--- src/rtl/uart_tx_byte_feeder.sv ---
// uart_tx_byte_feeder: host write FIFO that feeds one byte at a time to a
// downstream 8N1 byte transmitter using its start/busy/done handshake.
module uart_tx_byte_feeder #(
  parameter int unsigned DEPTH_LOG2 = 4
) (
  input  logic                  i_clk,
  input  logic                  i_rst,
  input  logic [7:0]            i_wrData,
  input  logic                  i_wrEn,
  input  logic                  i_flush,
  output logic                  o_full,
  output logic                  o_empty,
  output logic [DEPTH_LOG2:0]   o_level,
  output logic                  o_overflow,
  output logic [7:0]            o_txData,
  output logic                  o_txStart,
  input  logic                  i_txBusy,
  input  logic                  i_txDone
);

  localparam int unsigned DEPTH = 1 << DEPTH_LOG2;
  localparam int unsigned PW    = DEPTH_LOG2;
  localparam int unsigned CW    = DEPTH_LOG2 + 1;

  typedef enum logic [1:0] {
    ST_IDLE,
    ST_START,
    ST_WAIT_BUSY,
    ST_WAIT_DONE
  } state_e;

  state_e          state_q, state_d;
  logic [7:0]      mem_q [DEPTH];
  logic [PW-1:0]   rd_q, rd_d;
  logic [PW-1:0]   wr_q, wr_d;
  logic [CW-1:0]   count_q, count_d;
  logic            overflow_q, overflow_d;
  logic [7:0]      tx_data_q, tx_data_d;
  logic            tx_start_q, tx_start_d;
  logic            full_c, empty_c, wr_accept_c, pop_c;

  // Flags decode the registered count only, so a same-cycle write is never
  // visible to the pop logic.
  assign full_c      = (count_q == CW'(DEPTH));
  assign empty_c     = (count_q == '0);
  assign wr_accept_c = i_wrEn & ~full_c & ~i_flush;

  // Handshake FSM: pop and start pulse on IDLE->START, then track busy/done.
  always_comb begin
    state_d    = state_q;
    tx_start_d = 1'b0;
    tx_data_d  = tx_data_q;
    pop_c      = 1'b0;
    case (state_q)
      ST_IDLE: begin
        if (!empty_c && !i_txBusy && !i_flush) begin
          pop_c      = 1'b1;
          tx_start_d = 1'b1;
          tx_data_d  = mem_q[rd_q];
          state_d    = ST_START;
        end
      end
      ST_START:     state_d = ST_WAIT_BUSY;
      ST_WAIT_BUSY: if (i_txBusy) state_d = ST_WAIT_DONE;
      ST_WAIT_DONE: if (i_txDone) state_d = ST_IDLE;
      default:      state_d = ST_IDLE;
    endcase
  end

  // FIFO pointer/count/overflow next state; flush overrides everything.
  always_comb begin
    rd_d       = rd_q;
    wr_d       = wr_q;
    count_d    = count_q;
    overflow_d = overflow_q;
    if (i_flush) begin
      rd_d       = '0;
      wr_d       = '0;
      count_d    = '0;
      overflow_d = 1'b0;
    end else begin
      if (i_wrEn && full_c) overflow_d = 1'b1;
      if (wr_accept_c)      wr_d = wr_q + PW'(1);
      if (pop_c)            rd_d = rd_q + PW'(1);
      case ({wr_accept_c, pop_c})
        2'b10:   count_d = count_q + CW'(1);
        2'b01:   count_d = count_q - CW'(1);
        default: count_d = count_q;
      endcase
    end
  end

  // State, pointer and output registers.
  always_ff @(posedge i_clk or posedge i_rst) begin
    if (i_rst) begin
      state_q    <= ST_IDLE;
      rd_q       <= '0;
      wr_q       <= '0;
      count_q    <= '0;
      overflow_q <= 1'b0;
      tx_data_q  <= 8'h00;
      tx_start_q <= 1'b0;
    end else begin
      state_q    <= state_d;
      rd_q       <= rd_d;
      wr_q       <= wr_d;
      count_q    <= count_d;
      overflow_q <= overflow_d;
      tx_data_q  <= tx_data_d;
      tx_start_q <= tx_start_d;
    end
  end

  // Storage array; contents are don't-care until written so it has no reset.
  always_ff @(posedge i_clk) begin
    if (wr_accept_c) mem_q[wr_q] <= i_wrData;
  end

  assign o_full     = full_c;
  assign o_empty    = empty_c;
  assign o_level    = count_q;
  assign o_overflow = overflow_q;
  assign o_txData   = tx_data_q;
  assign o_txStart  = tx_start_q;

endmodule
--- config.mk ---
export PLATFORM = asap7
export DESIGN_NAME = uart_tx_byte_feeder
export DESIGN_NICKNAME = d
export VERILOG_FILES = /design/src/rtl/uart_tx_byte_feeder.sv
export SDC_FILE = /design/constraint.sdc
export NUM_CORES = 1
export LEC_CHECK = 0
export BUFFER_PORTS_ARGS = -buffer_cell BUFx2_ASAP7_75t_R
export CORE_AREA = 1.5 1.5 19.5 16.2
export CORNER = TC
export CTS_CLUSTER_SIZE = 16
export DETAILED_ROUTE_END_ITERATION = 16
export DIE_AREA = 0 0 21 17.7
export PLACE_DENSITY_LB_ADDON = 0.12
export SLEW_MARGIN = 20
export SYNTH_ARGS = -nofsm -noshare
export SYNTH_HDL_FRONTEND = slang
export SYNTH_SLANG_ARGS = --single-unit
--- constraint.sdc ---
# times in ps, capacitances in fF
create_clock -name i_clk -period 526 [get_ports i_clk]
set_input_delay 52.6 -clock i_clk [delete_from_list [all_inputs] [get_ports i_clk]]
set_output_delay 52.6 -clock i_clk [all_outputs]
set_load 2 [all_outputs]
--- asap7_excerpts/config.mk ---
# Some lines of asap7/config.mk
# A value set with ?= is a default, which the design's own settings replace.
export DONT_USE_CELLS          = *x1p*_ASAP7* *xp*_ASAP7*
export DONT_USE_CELLS          += SDF* ICG*
export PLACE_DENSITY ?= 0.60
export MIN_ROUTING_LAYER       ?= M2
export MIN_CLK_ROUTING_LAYER   ?= M4
export MAX_ROUTING_LAYER       ?= M7
--- asap7_excerpts/tech.lef ---
# Some lines of asap7/lef/asap7_tech_1x_201209.lef
LAYER M2
  TYPE ROUTING ;
  DIRECTION HORIZONTAL ;
  WIDTH 0.018 ;
  PITCH 0.045 0.036 ;
END M2
LAYER M3
  TYPE ROUTING ;
  DIRECTION VERTICAL ;
  PITCH 0.036 ;
  WIDTH 0.018 ;
END M3
LAYER M4
  TYPE ROUTING ;
  DIRECTION HORIZONTAL ;
  PITCH 0.048 ;
  WIDTH 0.024 ;
END M4
LAYER M5
  TYPE ROUTING ;
  DIRECTION VERTICAL ;
  PITCH 0.048 ;
  WIDTH 0.024 ;
END M5
LAYER M6
  TYPE ROUTING ;
  DIRECTION HORIZONTAL ;
  PITCH 0.064 ;
  WIDTH 0.032 ;
END M6
LAYER M7
  TYPE ROUTING ;
  DIRECTION VERTICAL ;
  PITCH 0.064 ;
  WIDTH 0.032 ;
  TYPE ROUTING ;
  DIRECTION VERTICAL ;
END M7
# Some lines of asap7/lef/asap7sc7p5t_28_R_1x_220121a.lef
SITE asap7sc7p5t
  CLASS CORE ;
  SIZE 0.054 BY 0.270 ;
END asap7sc7p5t
--- asap7_excerpts/setRC.tcl ---
# Some lines of asap7/setRC.tcl
# Resistance in kohm and capacitance in fF, per um of wire. Final timing uses extracted values instead.
set_layer_rc -layer M2 -resistance 4.62311E-02 -capacitance 1.84542E-01
set_layer_rc -layer M3 -resistance 3.63251E-02 -capacitance 1.53955E-01
set_layer_rc -layer M4 -resistance 2.03083E-02 -capacitance 1.89434E-01
set_layer_rc -layer M5 -resistance 1.93005E-02 -capacitance 1.71593E-01
set_layer_rc -layer M6 -resistance 1.18619E-02 -capacitance 1.76146E-01
set_layer_rc -layer M7 -resistance 1.25311E-02 -capacitance 1.47030E-01
set_wire_rc -signal -resistance 3.23151E-02 -capacitance 1.73323E-01
set_wire_rc -clock -resistance 5.13971E-02 -capacitance 1.44549E-01
--- asap7_excerpts/cells.lib ---
/* Parts of the Liberty data used for synthesis and timing (excerpt, values as in the source). It
   holds, for a selection of cell families, the type with the most instances after synthesis of the
   first run. Some cells of the worst setup path after layout of the first run are included. Delay
   tables are given for some arcs of that path, cut to the rows and columns near its slews and
   loads. Of an arc's conditions, only those that set its delay on the path are kept. Units and
   nominal conditions, the same in each file, are given once. Other cells, attributes and tables are
   omitted. */
/* asap7/lib/NLDM/asap7sc7p5t_AO_RVT_TT_nldm_211120.lib.gz */
library (asap7sc7p5t_AO_RVT_TT_nldm_211120) {
  delay_model : table_lookup;
  capacitive_load_unit (1,ff);
  leakage_power_unit : "1pW";
  time_unit : "1ps";
  voltage_unit : "1V";
  input_threshold_pct_fall : 50;
  input_threshold_pct_rise : 50;
  nom_temperature : 25;
  nom_voltage : 0.7;
  output_threshold_pct_fall : 50;
  output_threshold_pct_rise : 50;
  slew_lower_threshold_pct_fall : 10;
  slew_lower_threshold_pct_rise : 10;
  slew_upper_threshold_pct_fall : 90;
  slew_upper_threshold_pct_rise : 90;
  operating_conditions (PVT_0P7V_25C) {
    process : 1;
    temperature : 25;
    voltage : 0.7;
  }
  lu_table_template (delay_template_7x7_x1) {
    variable_1 : input_net_transition;
    variable_2 : total_output_net_capacitance;
  }
  cell (AO21x1_ASAP7_75t_R) {
    area : 0.08748;
    leakage_power () {
      value : 121.333;
    }
    pin (Y) {
      direction : output;
      function : "(A1 * A2) + (B)";
      max_capacitance : 46.08;
    }
    pin (A1) {
      direction : input;
      capacitance : 0.556025;
      rise_capacitance : 0.556025;
      fall_capacitance : 0.547479;
    }
    pin (A2) {
      direction : input;
      capacitance : 0.57002;
      rise_capacitance : 0.57002;
      fall_capacitance : 0.56961;
    }
    pin (B) {
      direction : input;
      capacitance : 0.570737;
      rise_capacitance : 0.56451;
      fall_capacitance : 0.570737;
    }
  }
  cell (AOI21x1_ASAP7_75t_R) {
    area : 0.11664;
    pin (Y) {
      direction : output;
      function : "(!A1 * !B) + (!A2 * !B)";
      max_capacitance : 23.04;
      timing () {
        related_pin : "A1";
        timing_sense : negative_unate;
        timing_type : combinational;
        cell_rise (delay_template_7x7_x1) {
          index_1 ("10, 20, 40");
          index_2 ("0.36, 0.72");
          values ( \
            "9.4793, 11.0027", \
            "11.3523, 13.1862", \
            "14.0244, 16.2676" \
          );
        }
      }
    }
    pin (A1) {
      direction : input;
      capacitance : 1.11252;
      rise_capacitance : 1.09883;
      fall_capacitance : 1.11252;
    }
    pin (A2) {
      direction : input;
      capacitance : 0.963289;
      rise_capacitance : 0.963289;
      fall_capacitance : 0.962465;
    }
    pin (B) {
      direction : input;
      capacitance : 1.13437;
      rise_capacitance : 1.13437;
      fall_capacitance : 1.1324;
    }
  }
}
/* asap7/lib/NLDM/asap7sc7p5t_INVBUF_RVT_TT_nldm_220122.lib.gz */
library (asap7sc7p5t_INVBUF_RVT_TT_nldm_211120) {
  lu_table_template (delay_template_7x7_x1) {
    variable_1 : input_net_transition;
    variable_2 : total_output_net_capacitance;
  }
  cell (INVx1_ASAP7_75t_R) {
    area : 0.04374;
    pin (Y) {
      direction : output;
      function : "!A";
      max_capacitance : 46.08;
      timing () {
        related_pin : "A";
        timing_sense : negative_unate;
        timing_type : combinational;
        cell_fall (delay_template_7x7_x1) {
          index_1 ("40, 80, 160, 320");
          index_2 ("0.72, 1.44, 2.88");
          values ( \
            "13.269, 17.8226, 24.5832", \
            "17.3575, 23.7179, 33.1966", \
            "22.5185, 31.2389, 44.3655", \
            "28.6074, 40.4989, 58.5851" \
          );
        }
      }
    }
    pin (A) {
      direction : input;
      capacitance : 0.619928;
      rise_capacitance : 0.619928;
      fall_capacitance : 0.619647;
    }
  }
}
/* asap7/lib/NLDM/asap7sc7p5t_OA_RVT_TT_nldm_211120.lib.gz */
library (asap7sc7p5t_OA_RVT_TT_nldm_211120) {
  cell (OA21x2_ASAP7_75t_R) {
    area : 0.10206;
    leakage_power () {
      value : 177.822;
    }
    pin (Y) {
      direction : output;
      function : "(A1 * B) + (A2 * B)";
      max_capacitance : 92.16;
    }
    pin (A1) {
      direction : input;
      capacitance : 0.554684;
      rise_capacitance : 0.547145;
      fall_capacitance : 0.554684;
    }
    pin (A2) {
      direction : input;
      capacitance : 0.584891;
      rise_capacitance : 0.583924;
      fall_capacitance : 0.584891;
    }
    pin (B) {
      direction : input;
      capacitance : 0.572654;
      rise_capacitance : 0.572654;
      fall_capacitance : 0.565111;
    }
  }
}
/* asap7/lib/NLDM/asap7sc7p5t_SEQ_RVT_TT_nldm_220123.lib */
library (asap7sc7p5t_SEQ_RVT_TT_nldm_220123) {
  lu_table_template (delay_template_7x7) {
    variable_1 : input_net_transition;
    variable_2 : total_output_net_capacitance;
  }
  cell (DFFASRHQNx1_ASAP7_75t_R) {
    area : 0.37908;
    pin (QN) {
      direction : output;
      function : "IQN";
      max_capacitance : 46.08;
      timing () {
        related_pin : "CLK";
        timing_sense : non_unate;
        timing_type : rising_edge;
        cell_rise (delay_template_7x7) {
          index_1 ("5, 10, 20, 40");
          index_2 ("1.44, 2.88, 5.76, 11.52");
          values ( \
            "56.4726, 65.0016, 79.1087, 103.387", \
            "58.1956, 66.7304, 80.8384, 105.117", \
            "61.5683, 70.0939, 84.197, 108.496", \
            "67.1315, 75.668, 89.7751, 114.05" \
          );
        }
      }
    }
    pin (CLK) {
      direction : input;
      capacitance : 0.462899;
      rise_capacitance : 0.462899;
      fall_capacitance : 0.461096;
    }
    pin (D) {
      direction : input;
      capacitance : 0.561679;
      rise_capacitance : 0.561679;
      fall_capacitance : 0.558755;
    }
    pin (RESETN) {
      direction : input;
      capacitance : 0.73979;
      rise_capacitance : 0.73979;
      fall_capacitance : 0.737324;
    }
    pin (SETN) {
      direction : input;
      capacitance : 1.07945;
      rise_capacitance : 1.07724;
      fall_capacitance : 1.07945;
    }
    ff (IQN,IQNN) {
      clear : "!SETN";
      clocked_on : "CLK";
      next_state : "!D";
      preset : "!RESETN";
    }
  }
  cell (DFFHQNx1_ASAP7_75t_R) {
    area : 0.2916;
    leakage_power () {
      value : 229.737;
    }
    pin (QN) {
      direction : output;
      function : "IQN";
      max_capacitance : 46.08;
    }
    pin (CLK) {
      direction : input;
      capacitance : 0.474736;
      rise_capacitance : 0.474467;
      fall_capacitance : 0.474736;
    }
    pin (D) {
      direction : input;
      capacitance : 0.558822;
      rise_capacitance : 0.558822;
      fall_capacitance : 0.555706;
    }
    ff (IQN,IQNN) {
      clocked_on : "CLK";
      next_state : "!D";
    }
  }
}
/* asap7/lib/NLDM/asap7sc7p5t_SIMPLE_RVT_TT_nldm_211120.lib.gz */
library (asap7sc7p5t_SIMPLE_RVT_TT_nldm_211120) {
  lu_table_template (delay_template_7x7_x1) {
    variable_1 : input_net_transition;
    variable_2 : total_output_net_capacitance;
  }
  cell (AND2x2_ASAP7_75t_R) {
    area : 0.08748;
    pin (Y) {
      direction : output;
      function : "(A * B)";
      max_capacitance : 92.16;
      timing () {
        related_pin : "A";
        timing_sense : positive_unate;
        timing_type : combinational;
        cell_fall (delay_template_7x7_x1) {
          index_1 ("20, 40");
          index_2 ("2.88, 5.76");
          values ( \
            "28.5315, 33.8085", \
            "35.2617, 40.5906" \
          );
        }
      }
    }
    pin (A) {
      direction : input;
      capacitance : 0.483326;
      rise_capacitance : 0.483326;
      fall_capacitance : 0.470103;
    }
    pin (B) {
      direction : input;
      capacitance : 0.526322;
      rise_capacitance : 0.526025;
      fall_capacitance : 0.526322;
    }
  }
  cell (AND5x2_ASAP7_75t_R) {
    area : 0.2916;
    pin (Y) {
      direction : output;
      function : "(A * B * C * D * E)";
      max_capacitance : 368.64;
      timing () {
        related_pin : "E";
        timing_sense : positive_unate;
        timing_type : combinational;
        cell_rise (delay_template_7x7_x1) {
          index_1 ("40, 80, 160");
          index_2 ("5.76, 11.52");
          values ( \
            "55.7327, 68.8504", \
            "60.1443, 73.3997", \
            "66.0025, 79.4502" \
          );
        }
      }
    }
    pin (A) {
      direction : input;
      capacitance : 0.997415;
      rise_capacitance : 0.99156;
      fall_capacitance : 0.997415;
    }
    pin (B) {
      direction : input;
      capacitance : 0.948971;
      rise_capacitance : 0.948971;
      fall_capacitance : 0.914831;
    }
    pin (C) {
      direction : input;
      capacitance : 0.977818;
      rise_capacitance : 0.977818;
      fall_capacitance : 0.94302;
    }
    pin (D) {
      direction : input;
      capacitance : 0.947618;
      rise_capacitance : 0.947618;
      fall_capacitance : 0.90668;
    }
    pin (E) {
      direction : input;
      capacitance : 0.934934;
      rise_capacitance : 0.934934;
      fall_capacitance : 0.895598;
    }
  }
  cell (FAx1_ASAP7_75t_R) {
    area : 0.20412;
    pin (CON) {
      direction : output;
      function : "(!A * !B) + (!A * !CI) + (!B * !CI)";
      max_capacitance : 46.08;
      timing () {
        related_pin : "CI";
        timing_sense : negative_unate;
        timing_type : combinational;
        when : "(!A * B)";
        cell_rise (delay_template_7x7_x1) {
          index_1 ("20, 40");
          index_2 ("0.72, 1.44, 2.88");
          values ( \
            "23.0903, 28.9828, 40.3977", \
            "29.4827, 35.5839, 47.0042" \
          );
        }
      }
    }
    pin (SN) {
      direction : output;
      function : "(A * B * !CI) + (A * !B * CI) + (!A * B * CI) + (!A * !B * !CI)";
      max_capacitance : 46.08;
    }
    pin (A) {
      direction : input;
      capacitance : 1.82696;
      rise_capacitance : 1.82329;
      fall_capacitance : 1.82696;
    }
    pin (B) {
      direction : input;
      capacitance : 1.99671;
      rise_capacitance : 1.99586;
      fall_capacitance : 1.99671;
    }
    pin (CI) {
      direction : input;
      capacitance : 1.49446;
      rise_capacitance : 1.4923;
      fall_capacitance : 1.49446;
    }
  }
  cell (NAND2x1_ASAP7_75t_R) {
    area : 0.08748;
    leakage_power () {
      value : 91.2355;
    }
    pin (Y) {
      direction : output;
      function : "(!A) + (!B)";
      max_capacitance : 46.08;
    }
    pin (A) {
      direction : input;
      capacitance : 0.990183;
      rise_capacitance : 0.990183;
      fall_capacitance : 0.953971;
    }
    pin (B) {
      direction : input;
      capacitance : 0.990331;
      rise_capacitance : 0.988843;
      fall_capacitance : 0.990331;
    }
  }
  cell (OR3x1_ASAP7_75t_R) {
    area : 0.08748;
    pin (Y) {
      direction : output;
      function : "(A) + (B) + (C)";
      max_capacitance : 46.08;
      timing () {
        related_pin : "C";
        timing_sense : positive_unate;
        timing_type : combinational;
        cell_fall (delay_template_7x7_x1) {
          index_1 ("10, 20");
          index_2 ("0.72, 1.44");
          values ( \
            "29.074, 32.6708", \
            "31.1625, 34.7543" \
          );
        }
      }
    }
    pin (A) {
      direction : input;
      capacitance : 0.591509;
      rise_capacitance : 0.591509;
      fall_capacitance : 0.589412;
    }
    pin (B) {
      direction : input;
      capacitance : 0.553062;
      rise_capacitance : 0.541743;
      fall_capacitance : 0.553062;
    }
    pin (C) {
      direction : input;
      capacitance : 0.553348;
      rise_capacitance : 0.540973;
      fall_capacitance : 0.553348;
    }
  }
}
# --- Word-level counts from Yosys, hierarchy flattened ---
# Memory sizes are Yosys's and may differ from the RTL's. A register that Yosys moved wholly into a read port is not among the register bits.
# Index checks and enable logic that the tools add are counted.
totals:
  ram_bits: 128
  input_bits: 14
  out_inout_bits: 17
  reg_bits: 17
  memories: 1
  word_cells: 54
memory_table:
  columns: ["name", "words", "width", "read_ports", "rd_clocked_by_memory_dff", "wr", "line_no", "rtl"]
  rows:
  - ["mem_q", 16, 8, 1, 1, 1, "33", "logic [7:0] mem_q [DEPTH];"]
op_classes:
  n_reduce_logical: 14
  eq_ne: 9
  n_addsub: 4
  muxes: 16
  bitwise: 4
op_table:
  columns: ["cell", "count"]
  rows:
  - ["4-bit 2-to-1 mux", 4]
  - ["5-bit case mux with 2 select lines", 1]
  - ["4-bit by 1-bit adder with 4-bit output (second input constant)", 2]
  - ["2-bit case mux with 4 select lines", 1]
  - ["2-bit equality test (second input constant)", 3]
  - ["1-bit 2-to-1 mux", 6]
  - ["2-bit 2-to-1 mux", 3]
  - ["2-bit inequality test (second input constant)", 3]
  - ["2-bit nonzero test", 3]
  - ["5-bit by 1-bit adder with 5-bit output (second input constant)", 1]
  - ["5-bit equality test (second input constant)", 1]
  - ["5-bit zero test", 1]
  - ["5-bit 2-to-1 mux", 1]
  - ["5-bit by 1-bit subtractor with 5-bit output (second input constant)", 1]
  - ["2-bit by 1-bit equality test with 1-bit output (second input constant)", 2]
  - ["1-bit logical AND", 3]
  - ["1-bit zero test", 3]
  - ["3-bit AND reduction", 1]
  - ["3-bit nonzero test", 1]
  - ["1-bit bitwise AND", 2]
  - ["2-bit zero test", 1]
  - ["1-bit inverter", 2]
  - ["2-bit AND reduction", 1]

# --- Depth between registers and ports, before layout ---
# Gate-level depths: netlist of the first run.
logic_depth:
  depth_word: 9
  mapped_depth: 13

# --- Least setup slack after synthesis of the first run ---
# OpenSTA, ideal clock, no wires.
synth_path:
  kind: "reg2reg"
  start: "register count_q[3], in the netlist o_level[3]"
  end: "register count_q[3], in the netlist o_level[3]"
  period_less_slack_ps: 398.3
  setup_ps: 23.1
  n_path_buf: 1
  required_time_ps: 502.9
  path_slack_ps: 127.7
  stages_incl_launch_ff: 13
  t_arrival_ps: 375.2
  cell_sequence: "DFFASRHQNx1 > AND5x2 > OR3x1 > INVx1 > BUFx3 > AND2x2 > FAx1 > INVx1 > FAx1 > INVx1 > AND3x1 > OR3x1 > AOI21x1"
synth_between:
  elab_chain_cells: 9
synth_lines:
  columns: ["element", "line_no", "rtl"]
  rows:
  - ["start, declared", "36", "logic [CW-1:0] count_q, count_d;"]
  - ["start signal, assigned", "107", "count_q <= count_d;"]
  - ["5-bit zero test (*)", "45", "assign empty_c = (count_q == '0);"]
  - ["named net o_empty", "12", "output logic o_empty,"]
  - ["1-bit zero test (*)", "56", "if (!empty_c && !i_txBusy && !i_flush) begin"]
  - ["1-bit logical AND (*) (2 in series)", "56", null]
  - ["1-bit 2-to-1 mux (*)", "56", null]
  - ["1-bit 2-to-1 mux (*)", "54", "case (state_q)"]
  - ["named net pop_c", "40", "logic full_c, empty_c, wr_accept_c, pop_c;"]
  - ["2-bit by 1-bit equality test with 1-bit output / 2-bit equality test (equally long branches)", "85", "case ({wr_accept_c, pop_c})"]
  - ["5-bit case mux with 2 select lines", "85", null]
  - ["5-bit 2-to-1 mux", "76", "if (i_flush) begin"]
# Mark *: on every way through the listed nets, which the timed path passes. The rest lies on a longest branch.
# A chain may end at the register's enable or synchronous reset.

# --- Worst setup path after layout of the first run ---
layout_path:
  start: "register count_q[3], in the netlist o_level[3]"
  end: "register count_q[3], in the netlist o_level[3]"
layout_between:
  elab_chain_cells: 9
layout_lines:
  columns: ["element", "line_no"]
  rows:
  - ["5-bit zero test", "45"]
  - ["1-bit zero test", "56"]
  - ["1-bit logical AND (2 in series)", "56"]
  - ["1-bit 2-to-1 mux", "56"]
  - ["1-bit 2-to-1 mux", "54"]
  - ["2-bit by 1-bit equality test with 1-bit output / 2-bit equality test (equally long branches)", "85"]
  - ["5-bit case mux with 2 select lines", "85"]
  - ["5-bit 2-to-1 mux", "76"]
# Several ways; a longest one is shown, not always the timed one.

# --- Cells and area after synthesis of the first run, for the excerpt's cell types ---
synth_cell_usage:
  columns: ["cell", "count", "total_area_um2"]
  rows:
  - ["NAND2x1", 159, 13.909]
  - ["DFFHQNx1", 128, 37.325]
  - ["OA21x2", 77, 7.859]
  - ["AO21x1", 74, 6.474]
  - ["INVx1", 68, 2.974]
  - ["OR3x1", 36, 3.149]
  - ["DFFASRHQNx1", 25, 9.477]
  - ["AND2x2", 18, 1.575]
  - ["AOI21x1", 3, 0.350]
  - ["AND5x2", 2, 0.583]
  - ["FAx1", 2, 0.408]
  - ["other types (19)", 224, 23.284]
  - ["all cells", 816, 107.367]

# --- Slew, load and delay along the final worst setup path of the first run ---
# With extracted wires. A load is pins plus wire; the timer also models wire resistance, so a delay can differ from the table's value at that load.
layout_path_start:
  kind: "reg2reg"
  launch_clock_arrival_ps: 84.7
layout_arcs:
  columns: ["cell", "pins", "edge_in_out", "wire_delay_in_ps", "in_slew_ps", "output_load_fF", "cell_delay_ps", "t_out_ps"]
  rows:
  - ["DFFASRHQNx1", "CLK -> QN", "rise -> rise", 0.0, 17.4, 5.33, 80.9, 165.6]
  - ["AND5x2", "E -> Y", "rise -> rise", 0.8, 61.8, 1.21, 47.7, 214.1]
  - ["OR3x1", "A -> Y", "rise -> rise", 0.1, 16.2, 9.14, 48.8, 263.0]
  - ["INVx1", "A -> Y", "rise -> fall", 2.0, 88.5, 1.16, 21.9, 286.9]
  - ["AND2x2", "A -> Y", "fall -> fall", 0.0, 25.6, 3.82, 32.0, 319.0]
  - ["FAx1", "CI -> CON", "fall -> rise", 0.2, 20.5, 1.38, 28.7, 347.9]
  - ["INVx1", "A -> Y", "rise -> fall", 0.1, 45.7, 2.15, 22.1, 370.1]
  - ["FAx1", "CI -> CON", "fall -> rise", 0.1, 25.6, 1.37, 30.2, 400.5]
  - ["INVx1", "A -> Y", "rise -> fall", 0.1, 45.4, 0.62, 13.2, 413.7]
  - ["AND3x1", "A -> Y", "fall -> fall", 0.0, 14.2, 1.64, 20.3, 434.1]
  - ["OR3x1", "C -> Y", "fall -> fall", 0.0, 16.1, 1.22, 32.8, 466.9]
  - ["AOI21x1", "A1 -> Y", "fall -> rise", 0.1, 16.3, 0.70, 12.3, 479.3]
layout_capture:
  t_arrival_ps: 479.4
  required_time_ps: 594.1
  path_slack_ps: 114.7

==> results of run 1 <==
area by class of cell:
type                       instances  area, sq um  area share, %
sequential                       153        46.80          40.99
clock buffer                      25        5.351          4.687
inverter                          69        3.047          2.669
timing repair buffer              38        2.858          2.503
tap                              108        3.149          2.758
clock inverter                     7       0.5540         0.4853
multi-input combinational        527        51.32          44.95
tie                               25        1.094         0.9577
worst max-delay path, stage by stage (launching register included):
cell and delay (ps):
DFFASRHQNx1 81, AND5x2 48, OR3x1 49, INVx1 22
AND2x2 32, FAx1 29, INVx1 22, FAx1 30
INVx1 13, AND3x1 20, OR3x1 33, AOI21x1 12
synthesized netlist by cell type, types with 7 or more instances:
cell         number
AND2x2           18
NAND2x1         159
BUFx6f           12
DFFASRHQNx1      25
DFFHQNx1        128
BUFx3            18
OA211x2          38
AND4x2           10
AND3x1            7
AO33x2           12
OAI21x1           7
OR3x1            36
AO21x1           74
BUFx2            31
NOR2x1           58
XNOR2x2           7
INVx1            68
AO32x1            8
OA21x2           77
registers in the layout (all words and copies together), names as in the netlist:
| register | flops |
|---|---|
| mem_q | 128 |
| rd_q | 4 |
| wr_q | 4 |
| o_level | 5 |
| state_q | 2 |
| o_txStart | 1 |
| o_txData | 8 |
| o_overflow | 1 |
repair_timing:
action	CTS	global route
resized for setup	0	0
hold buffers	2	0
setup buffers	0	0
hold endpoints to repair	4	0
final timing paths:
path / start / end / slack (ps) / cells after the start
worst max-delay path: o_level[3]$_DFFE_PP0P_ / o_level[3]$_DFFE_PP0P_ / 115 / 11
worst max register to register: o_level[3]$_DFFE_PP0P_ / o_level[3]$_DFFE_PP0P_ / 115 / 11
min in group asynchronous: i_rst / state_q[1]$_DFFE_PP0P_ / 25 / 2
worst min-delay path: i_wrEn / o_overflow$_DFFE_PP0P_ / 9 / 3
worst min register to register: mem_q[11][4]$_DFFE_PP_ / mem_q[11][4]$_DFFE_PP_ / 66 / 2
max in group asynchronous: i_rst / o_txData[4]$_DFFE_PP0P_ / 455 / 2
layout by cell type, fill, tap and decap left out, types with 8 or more instances in the layout:
cell type	netlist	layout
NAND2x1	159	159
TIEHIx1	1	25
BUFx10	0	18
OR3x1	36	36
BUFx2	31	34
NOR2x1	58	58
AO33x2	12	12
AND2x2	18	18
AO21x1	74	74
DFFASRHQNx1	25	25
AO32x1	8	8
OA211x2	38	38
OA21x2	77	77
AND4x2	10	10
DFFHQNx1	128	128
INVx1	68	67
power by group through the flow:
stage / Clock, W / Combinational (W) / Sequential, W
2_1_floorplan: 0 / 0.000160 / 0.000456
3_3_place_gp: 0 / 0.000185 / 0.000460
3_5_place_dp: 0 / 0.000186 / 0.000461
4_1_cts: 0.000360 / 0.000187 / 0.000451
5_1_grt: 0.000371 / 0.000197 / 0.000453
6_report: 0.000357 / 0.000187 / 0.000450
per-stage QoR:
step | power (W) | setup slack, ps | hold slack, ps
detailed placement | 0.0006463 | 109.9 | 65.02
global route | 0.001021 | 102.4 | 3.478
finish | 0.0009941 | 114.7 | 8.747
floorplan | 0.0006163 | 127.7 | 60.80
global placement | 0.0006451 | 115.9 | 64.48
CTS | 0.0009974 | 114.9 | 6.268
kinds of logic after synthesis:
group	share of synthesized area (%)
buffers and inverters	8.569
and+or+nand+nor	25.12
adders and majority gates	0.3802
DFF	43.59
other	0.04074
xor gates and xnor gates	1.046
AOI/OAI and AO/OA	21.25
routing by layer:
| layer | vias up | global-route usage, % | routed length, um |
|---|---|---|---|
| M7 | - | 0 | 0 |
| M6 | 0 | 0 | 0 |
| M5 | 0 | 1.757 | 51 |
| M4 | 48 | 2.023 | 162 |
| M3 | 324 | 14.41 | 1066 |
| M2 | 4050 | 19.68 | 1061 |
| M1 | 2714 | - | - |
==> flow_metrics.env, run 1 <==
export IMPL_drv_slew=0
export IMPL_cts_buffers_inserted=17
export IMPL_maxCapViolCount=0
export IMPL_cp_end_kind="flip-flop"
export IMPL_rsz0062_at_grt="false"
export IMPL_crit_type="reg -> reg"
export IMPL_swShare_pct=26.03
export IMPL_clock_sinks=153
export IMPL_cts_tree="done"
export IMPL_port_buffer_count=30
export IMPL_hp_class="in -> reg"
export IMPL_gp_congestion=0.5455
export IMPL_drtIter0Drc=158
export IMPL_fin_cells=952
export IMPL_synth_top_area_share_pct=34.76
export IMPL_grt_pass1_wl_um=3579
export IMPL_relSlewSlack_pct=28.00
export IMPL_synthFlopType="DFFHQNx1"
export IMPL_place_area_sq_um=108.1
export IMPL_pwr_share_seq_pct=45.3
export IMPL_syn_area_per_cell_sq_um=0.1316
export IMPL_pwr_share_comb_pct=18.8
export IMPL_wl_per_cell_um=2.459
export IMPL_utilization_pct=43.55
export IMPL_fin_skew_ps=5.773
export IMPL_netlist_top_cells_area="DFFHQNx1 35%, NAND2x1 13%, DFFASRHQNx1 8.8%, OA21x2 7.3%, AO21x1 6.0%"
export IMPL_gr_total_overflow=0
export IMPL_fill_cells=1304
export IMPL_async_flop_share_pct=16.34
export IMPL_core_area_sq_um=262.2
export IMPL_yosysTopAreaCell="DFFHQNx1"
export IMPL_p_per_area_nw_per_um2=8707
export IMPL_cp_required_ps=594
export IMPL_tns_ps=0
export IMPL_fp_dieH_um=17.70
export IMPL_ir_drop_mv=2.345
export IMPL_leakage_nw=100.7
export IMPL_synth_warnings=1
export IMPL_n_antenna_cell=0
export IMPL_power_frac_clock_pct=35.9
export IMPL_hpwl_um=1517
export IMPL_syn_area_sq_um=107.4
export IMPL_first_pass_iters=4
export IMPL_final_cell_area_sq_um=114.2
export IMPL_vias_per_cell=7.496
export IMPL_cts_buffer_depth=2
export IMPL_startpoint_type="flip-flop"
export IMPL_hold_viol=0
export IMPL_vias=7136
export IMPL_drt_wl_total_um=2341
export IMPL_die_x_um=21
export IMPL_die_area_sq_um=371.7
export IMPL_min_period_ps=411.3
export IMPL_start_util_pct=40.95
export IMPL_area_growth_pct=6.342
export IMPL_grt_usage_pct=7.725
export IMPL_clk_pin_slew_ps=18
export IMPL_setup_viol=0
export IMPL_dp_cells=918
export IMPL_postRouteAntennaNets=0
export IMPL_ioPinCount=31
export IMPL_clockRootBuffer="BUFx4"
export IMPL_seq_area_frac_synth_pct=43.59
export IMPL_nNetsFinal=847
export IMPL_p_sw_w=0.0002588
export IMPL_ys_seq_elements=153
export IMPL_fin_crit_sh_pct=78.19
export IMPL_crit_fanout=12
export IMPL_synth_distinct_cells=30
export IMPL_worstMarginPinSlew_ps=230.4
export IMPL_status="finished clean"
export IMPL_insertion_delay_ps=85
export IMPL_cts_htree_levels=4
export IMPL_arrival_ps=479
export IMPL_fp_row_count=54
export IMPL_grt_max_degree=43
export IMPL_fmax_mhz=2431
export IMPL_grt_pass1_vias=6490
export IMPL_drive_gt1_share_pct=28.55
export IMPL_drc=0
export IMPL_synthCells=816
export IMPL_intPower_w=0.0007353
Power figures use the tool's default switching activity.
==> inputs of run 2 (changes only) <==
==> constraint.sdc (replaced) <==
# times in ps, capacitances in fF
create_clock -name i_clk -period 349 [get_ports i_clk]
set_input_delay 34.9 -clock i_clk [delete_from_list [all_inputs] [get_ports i_clk]]
set_output_delay 34.9 -clock i_clk [all_outputs]
set_load 2 [all_outputs]
==> run 2 against run 1 <==
Compared with the run above:
- design area up 3.5%
- die area unchanged
- first-iteration DRC count down 1.3%
- critical path depth unchanged
- core utilization up 1.5 points
- largest power group unchanged
- highest routed layer unchanged
==> flow_metrics.env, run 2 (synthesis gave the netlist of run 1 again) <==
export IMPL_clockRootBuffer="BUFx4"
export IMPL_layout_commonest_cell="NAND2x1"
export IMPL_crit_fanout=3
export IMPL_hp_class="in -> reg"
export IMPL_fp_row_count=54
export IMPL_fp_dieH_um=17.70
export IMPL_p_per_area_nw_per_um2=13340
export IMPL_cp_end_kind="flip-flop"
export IMPL_die_area_sq_um=371.7
export IMPL_fin_hold_ws_ps=2.198
export IMPL_min_path_cells=2
export IMPL_fin_skew_ps=5.590
export IMPL_maxCapViolCount=0
export IMPL_arrival_ps=408
export IMPL_wl_m2_um=1014
export IMPL_core_area_sq_um=262.2
export IMPL_rsz0062_at_grt="false"
export IMPL_largest_register_ffs=128
export IMPL_tns_ps=0
export IMPL_fill_cells=1297
export IMPL_insertion_delay_ps=86
export IMPL_cp_required_ps=417
export IMPL_worstMarginPinSlew_ps=228.1
export IMPL_gp_congestion=0.5547
export IMPL_drc=0
export IMPL_relSlewSlack_pct=28.72
export IMPL_reg2reg_depth=11
export IMPL_n_antenna_cell=0
export IMPL_hold_viol=0
export IMPL_cts_buffers_inserted=17
export IMPL_ir_drop_mv=3.386
export IMPL_drive_gt1_share_pct=31.36
export IMPL_regMostFlops="mem_q"
export IMPL_wl_per_cell_um=2.330
export IMPL_vias_per_cell=7.278
export IMPL_cts_tree="done"
export IMPL_grt_pass1_wl_um=3527
export IMPL_grt_pass1_vias=6519
export IMPL_postRouteAntennaNets=0
export IMPL_vias=7169
export IMPL_clk_pin_slew_ps=17
export IMPL_setup_viol=0
export IMPL_drt_wl_total_um=2295
export IMPL_dp_cells=940
export IMPL_crit_type="reg -> reg"
export IMPL_die_x_um=21
export IMPL_startpoint_type="flip-flop"
export IMPL_fmax_mhz=2938
export IMPL_grt_use_m4_pct=1.886
export IMPL_gr_total_overflow=0
export IMPL_area_growth_pct=10.04
export IMPL_grt_max_degree=47
export IMPL_cts_buffer_depth=2
export IMPL_first_pass_iters=4
export IMPL_use_m2_pct=18.92
export IMPL_m4_length_um=155
export IMPL_port_buffer_count=30
export IMPL_utilization_pct=45.06
export IMPL_busiest_layer="M2"
export IMPL_grt_usage_pct=7.597
export IMPL_wl_m3_um=1083
export IMPL_hpwl_um=1541
export IMPL_fin_crit_sh_pct=97.54
export IMPL_p_total_w=0.001576
export IMPL_ioPinCount=31
export IMPL_leakage_nw=108.3
export IMPL_status="finished clean"
export IMPL_fin_cells=985
export IMPL_nNetsFinal=880
export IMPL_clock_sinks=153
export IMPL_m3_usage_pct=14.53
export IMPL_cts_resized=0
export IMPL_cts_htree_levels=4
export IMPL_final_cell_mix="159 x NAND2x1, 128 x DFFHQNx1, 77 x OA21x2"
export IMPL_drtIter0Drc=156
export IMPL_drv_slew=0
export IMPL_min_period_ps=340.4
export IMPL_start_util_pct=40.95
==> run 2: power by group <==
part / total, W / internal [W] / switching (W)
sequential: 0.000677 / 0.000621 / 0.0000556
combinational: 0.000295 / 0.000166 / 0.000129
clock: 0.000605 / 0.000396 / 0.000208
total: 0.00158 / 0.00118 / 0.000392
==> run 2: layout make-up <==
type | instances | area (sq um) | area share (%)
clock buffer | 29 | 6.546 | 5.541
clock inverter | 3 | 0.2479 | 0.2098
inverter | 69 | 3.062 | 2.592
multi-input combinational | 527 | 51.38 | 43.49
sequential | 153 | 46.80 | 39.61
tap | 108 | 3.149 | 2.666
tie | 25 | 1.094 | 0.9256
timing repair buffer | 71 | 5.861 | 4.961
==> run 2: per-stage QoR <==
step	area [sq um]	setup slack, ps
2_1_floorplan	108.5	-32.99
3_3_place_gp	110.4	6.781
3_5_place_dp	110.4	3.095
4_1_cts	117.7	2.500
5_1_grt	118.1	0.1151
6_report	118.1	8.590
==> run 2: what timing repair did <==
item                                    CTS  global route
setup buffers                             0             3
endpoints found under the hold margin    22             2
endpoints found under the setup margin    0             1
hold buffers                              8             2
==> run 2: critical path, stage by stage (launching register included) <==
cell	delay, ps
DFFASRHQNx1	67
AND5x2	44
OR3x1	22
INVx2	11
AND2x4	22
FAx1	26
INVx1	22
FAx1	30
INVx1	14
AND3x1	21
OR3x1	30
AOI21x1	13
==> run 2: path summary, 6_finish.rpt <==
kind                                               end  slack, ps                    from
worst min register to register  mem_q[13][4]$_DFFE_PP_         65  mem_q[13][4]$_DFFE_PP_
worst min-delay path             mem_q[2][2]$_DFFE_PP_          2             i_wrData[2]
max in group asynchronous          wr_q[0]$_DFFE_PP0P_        298                   i_rst
worst max register to register  o_level[3]$_DFFE_PP0P_          9  o_level[3]$_DFFE_PP0P_
worst max-delay path            o_level[3]$_DFFE_PP0P_          9  o_level[3]$_DFFE_PP0P_
min in group asynchronous       state_q[1]$_DFFE_PP0P_          6                   i_rst
==> run 2: routing by layer <==
layer  up-vias  share of wire, %
M3         321                47
M1        2780                 -
M7           -                 0
M6           0                 0
M2        4030                44
M4          38               6.8
M5           0               1.8
==> inputs of run 3 (changes only) <==
--- a/config.mk
+++ b/config.mk
@@ -5,12 +5,13 @@
 export SDC_FILE = /design/constraint.sdc
 export NUM_CORES = 1
 export LEC_CHECK = 0
+export ABC_AREA = 1
 export BUFFER_PORTS_ARGS = -buffer_cell BUFx2_ASAP7_75t_R
-export CORE_AREA = 1.5 1.5 19.5 16.2
+export CORE_AREA = 1.5 1.5 19.5 16.1
 export CORNER = TC
 export CTS_CLUSTER_SIZE = 16
 export DETAILED_ROUTE_END_ITERATION = 16
-export DIE_AREA = 0 0 21 17.7
+export DIE_AREA = 0 0 21 17.6
 export PLACE_DENSITY_LB_ADDON = 0.12
 export SLEW_MARGIN = 20
 export SYNTH_ARGS = -nofsm -noshare
==> run 3 against run 2 <==
Compared with the run above:
- area after synthesis barely moved
- highest routed layer unchanged
- via count fell by 1.7%
- largest cell class unchanged
- core utilization rose by 1.3 points
- synthesized cell count fell by 3.1%
- largest power group unchanged
- critical endpoint unchanged
==> flow_metrics.env, run 3 <==
export IMPL_gr_total_overflow=0
export IMPL_hp_class="in -> reg"
export IMPL_ys_seq_elements=153
export IMPL_synth_xor_xnor_area_share_pct=0.4485
export IMPL_crit_fanout=5
export IMPL_async_flop_share_pct=16.34
export IMPL_nNetsFinal=869
export IMPL_pwr_share_comb_pct=19.7
export IMPL_crit_type="reg -> reg"
export IMPL_synthFlopType="DFFHQNx1"
export IMPL_fmax_mhz=2868
export IMPL_path_cells="NAND2x2 -> NOR2x2 -> AOI211x1 -> NOR2x1 -> FAx1 -> INVx1 -> FAx1 -> XNOR2x2 -> XOR2x2 -> AO22x1"
export IMPL_final_setup_worst_slack_ps=0.3214
export IMPL_wl_m2_um=999
export IMPL_maxCapViolCount=0
export IMPL_use_m2_pct=18.79
export IMPL_intPower_w=0.001080
export IMPL_n_antenna_cell=0
export IMPL_worstMarginPinSlew_ps=225.4
export IMPL_fp_dieH_um=17.60
export IMPL_place_area_sq_um=111.7
export IMPL_arrival_ps=417
export IMPL_synth_distinct_cells=29
export IMPL_synthAdderAreaFrac_pct=0.3805
export IMPL_dp_cells=922
export IMPL_m4_length_um=163
export IMPL_setup_viol=0
export IMPL_postRouteAntennaNets=0
export IMPL_cts_buffers_inserted=17
export IMPL_drtIter0Drc=123
export IMPL_fp_row_count=53
export IMPL_pre_cts_ws_ps=-4.860
export IMPL_final_cell_area_sq_um=119.2
export IMPL_drv_slew=0
export IMPL_cts_tree="done"
export IMPL_seq_area_frac_synth_pct=43.63
export IMPL_gp_congestion=0.5716
export IMPL_insertion_delay_ps=85
export IMPL_min_period_ps=348.7
export IMPL_grt_use_m4_pct=2.177
export IMPL_hold_viol=0
export IMPL_p_total_w=0.001471
export IMPL_rsz0062_at_grt="true"
export IMPL_busiest_layer="M2"
export IMPL_wl_m3_um=1036
export IMPL_clockRootBuffer="BUFx4"
export IMPL_syn_area_sq_um=107.3
export IMPL_die_x_um=21
export IMPL_core_area_sq_um=257.3
export IMPL_power_frac_clock_pct=37.3
export IMPL_drt_wl_total_um=2246
export IMPL_fin_cells=972
export IMPL_regMostFlops="mem_q"
export IMPL_layout_commonest_cell="OA21x2"
export IMPL_largest_register_ffs=128
export IMPL_p_sw_w=0.0003910
export IMPL_netlist_top_cells_area="DFFHQNx1 35%, OA21x2 13%, NAND2x1 9.5%, AOI21x1 9.4%, DFFASRHQNx1 8.8%"
export IMPL_grt_pass1_vias=6508
export IMPL_syn_area_per_cell_sq_um=0.1356
export IMPL_synth_comb_area_leader="compound AO/OA/AOI/OAI gates"
export IMPL_cts_buffer_depth=2
export IMPL_pwr_share_seq_pct=43.0
export IMPL_vias_per_cell=7.250
export IMPL_wl_per_cell_um=2.311
export IMPL_cp_end_kind="flip-flop"
export IMPL_synth_top_area_share_pct=34.79
export IMPL_synth_warnings=1
export IMPL_status="finished clean"
export IMPL_hpwl_um=1513
export IMPL_slowest_delay_ps=71
export IMPL_cts_htree_levels=4
export IMPL_synthCells=791
export IMPL_slowest_stage="DFFASRHQNx1"
export IMPL_relSlewSlack_pct=29.56
export IMPL_yosysTopAreaCell="DFFHQNx1"
export IMPL_crit_family="XOR/XNOR gates"
export IMPL_leakage_nw=116.0
export IMPL_grt_max_degree=35
export IMPL_vias=7047
export IMPL_fin_crit_sh_pct=99.91
export IMPL_clock_sinks=153
export IMPL_cp_required_ps=417
export IMPL_drc=0
export IMPL_final_cell_mix="132 x OA21x2, 128 x DFFHQNx1, 117 x NAND2x1"
export IMPL_die_area_sq_um=369.6
export IMPL_area_growth_pct=11.13
export IMPL_grt_pass1_wl_um=3481
export IMPL_clk_pin_slew_ps=16
export IMPL_cpMostUsedCell="FAx1"
export IMPL_port_buffer_count=30
export IMPL_fill_cells=1280
export IMPL_ir_drop_mv=3.177
export IMPL_m3_usage_pct=14.32
export IMPL_start_util_pct=41.69
export IMPL_startpoint_type="flip-flop"
export IMPL_p_per_area_nw_per_um2=12340
export IMPL_crit_buf_inv=1
export IMPL_swShare_pct=26.58
export IMPL_synth_compound_area_share_pct=29.98
export IMPL_drive_gt1_share_pct=30.60
export IMPL_first_pass_iters=4
export IMPL_yosysMostFrequentCell="OA21x2"
export IMPL_synth_common_cells="132 x OA21x2, 128 x DFFHQNx1, 117 x NAND2x1"
export IMPL_grt_usage_pct=7.573
export IMPL_ioPinCount=31
export IMPL_synthSimpleGateAreaFrac_pct=19.18
export IMPL_fin_skew_ps=5.926
[run 3: cell count changes after synthesis, moves of 12 or more]
cell     change
AOI21x1     +83
OA211x2     -38
AND2x2      -13
OA21x2      +55
NAND2x1     -42
BUFx2       +14
OAI21x1     +14
INVx1       -30
AO21x1      -13
AO33x2      -12
[run 3: power by group through the flow]
stage                     clock network, W  registers, W  logic (W)
after detailed placement                 0      0.000649   0.000278
after global placement                   0      0.000648   0.000276
final                             0.000549      0.000633   0.000289
after CTS                         0.000555      0.000633   0.000286
after global routing              0.000570      0.000635   0.000307
after floorplan                          0      0.000646   0.000220
[run 3: final cells by class]
cell class	count	area [sq um]	area share [%]
Tie cell	25	1.094	0.9172
Clock buffer	25	5.570	4.672
Sequential cell	153	46.80	39.26
Timing Repair Buffer	80	6.721	5.638
Tap cell	106	3.091	2.593
Clock inverter	7	0.5103	0.4280
Multi-Input combinational cell	537	53.68	45.03
Inverter	39	1.750	1.468
[run 3: repair_timing]
action	4_1_cts	5_1_grt
setup buffers	2	3
hold buffers	13	0
resized for setup	0	1
pin swaps	2	9
endpoints found under the setup margin	1	2
cloned	0	0
endpoints found under the hold margin	12	0
[run 3: final timing paths]
kind / from / end / slack [ps] / cells past startpoint
setup / recovery: o_level[3]$_DFFE_PP0P_ / o_level[3]$_DFFE_PP0P_ / 0.3 / 10
hold / removal: i_wrData[0] / mem_q[8][0]$_DFFE_PP_ / 2 / 3
setup reg to reg: o_level[3]$_DFFE_PP0P_ / o_level[3]$_DFFE_PP0P_ / 0.3 / 10
hold reg to reg: mem_q[12][3]$_DFFE_PP_ / mem_q[12][3]$_DFFE_PP_ / 53 / 1
max in group asynchronous: i_rst / o_overflow$_DFFE_PP0P_ / 299 / 2
min in group asynchronous: i_rst / o_txData[1]$_DFFE_PP0P_ / 4 / 2
[run 3: logic make-up after synthesis]
logic type      after synthesis
compound gates              306
simple gates                226
flops                       153
buf+inv                     100
xor+xnor                      3
fa+ha+maj                     2
other cells                   1
[run 3: per-layer routing]
layer,up-vias,part of all wire [%]
M1,2728,-
M2,3972,44
M3,303,46
M4,44,7.3
M5,0,2.1
M6,0,0
M7,-,0
[run 3: stage by stage]
| stage | TNS [ps] | utilization [%] | hold slack, ps |
|---|---|---|---|
| 2_1_floorplan | -79.63 | - | 31.30 |
| 3_3_place_gp | -0.4640 | 43.41 | 51.29 |
| 3_5_place_dp | -4.860 | 43.41 | 50.77 |
| 4_1_cts | -3.855 | 46.21 | 1.207 |
| 5_1_grt | -24.55 | 46.33 | 0.9167 |
| 6_report | 0 | 46.33 | 2.337 |
[run 3: tightest hold or removal path, stage by stage]
cell,delay (ps)
BUFx2,37
NOR2x1,19
AOI21x1,9
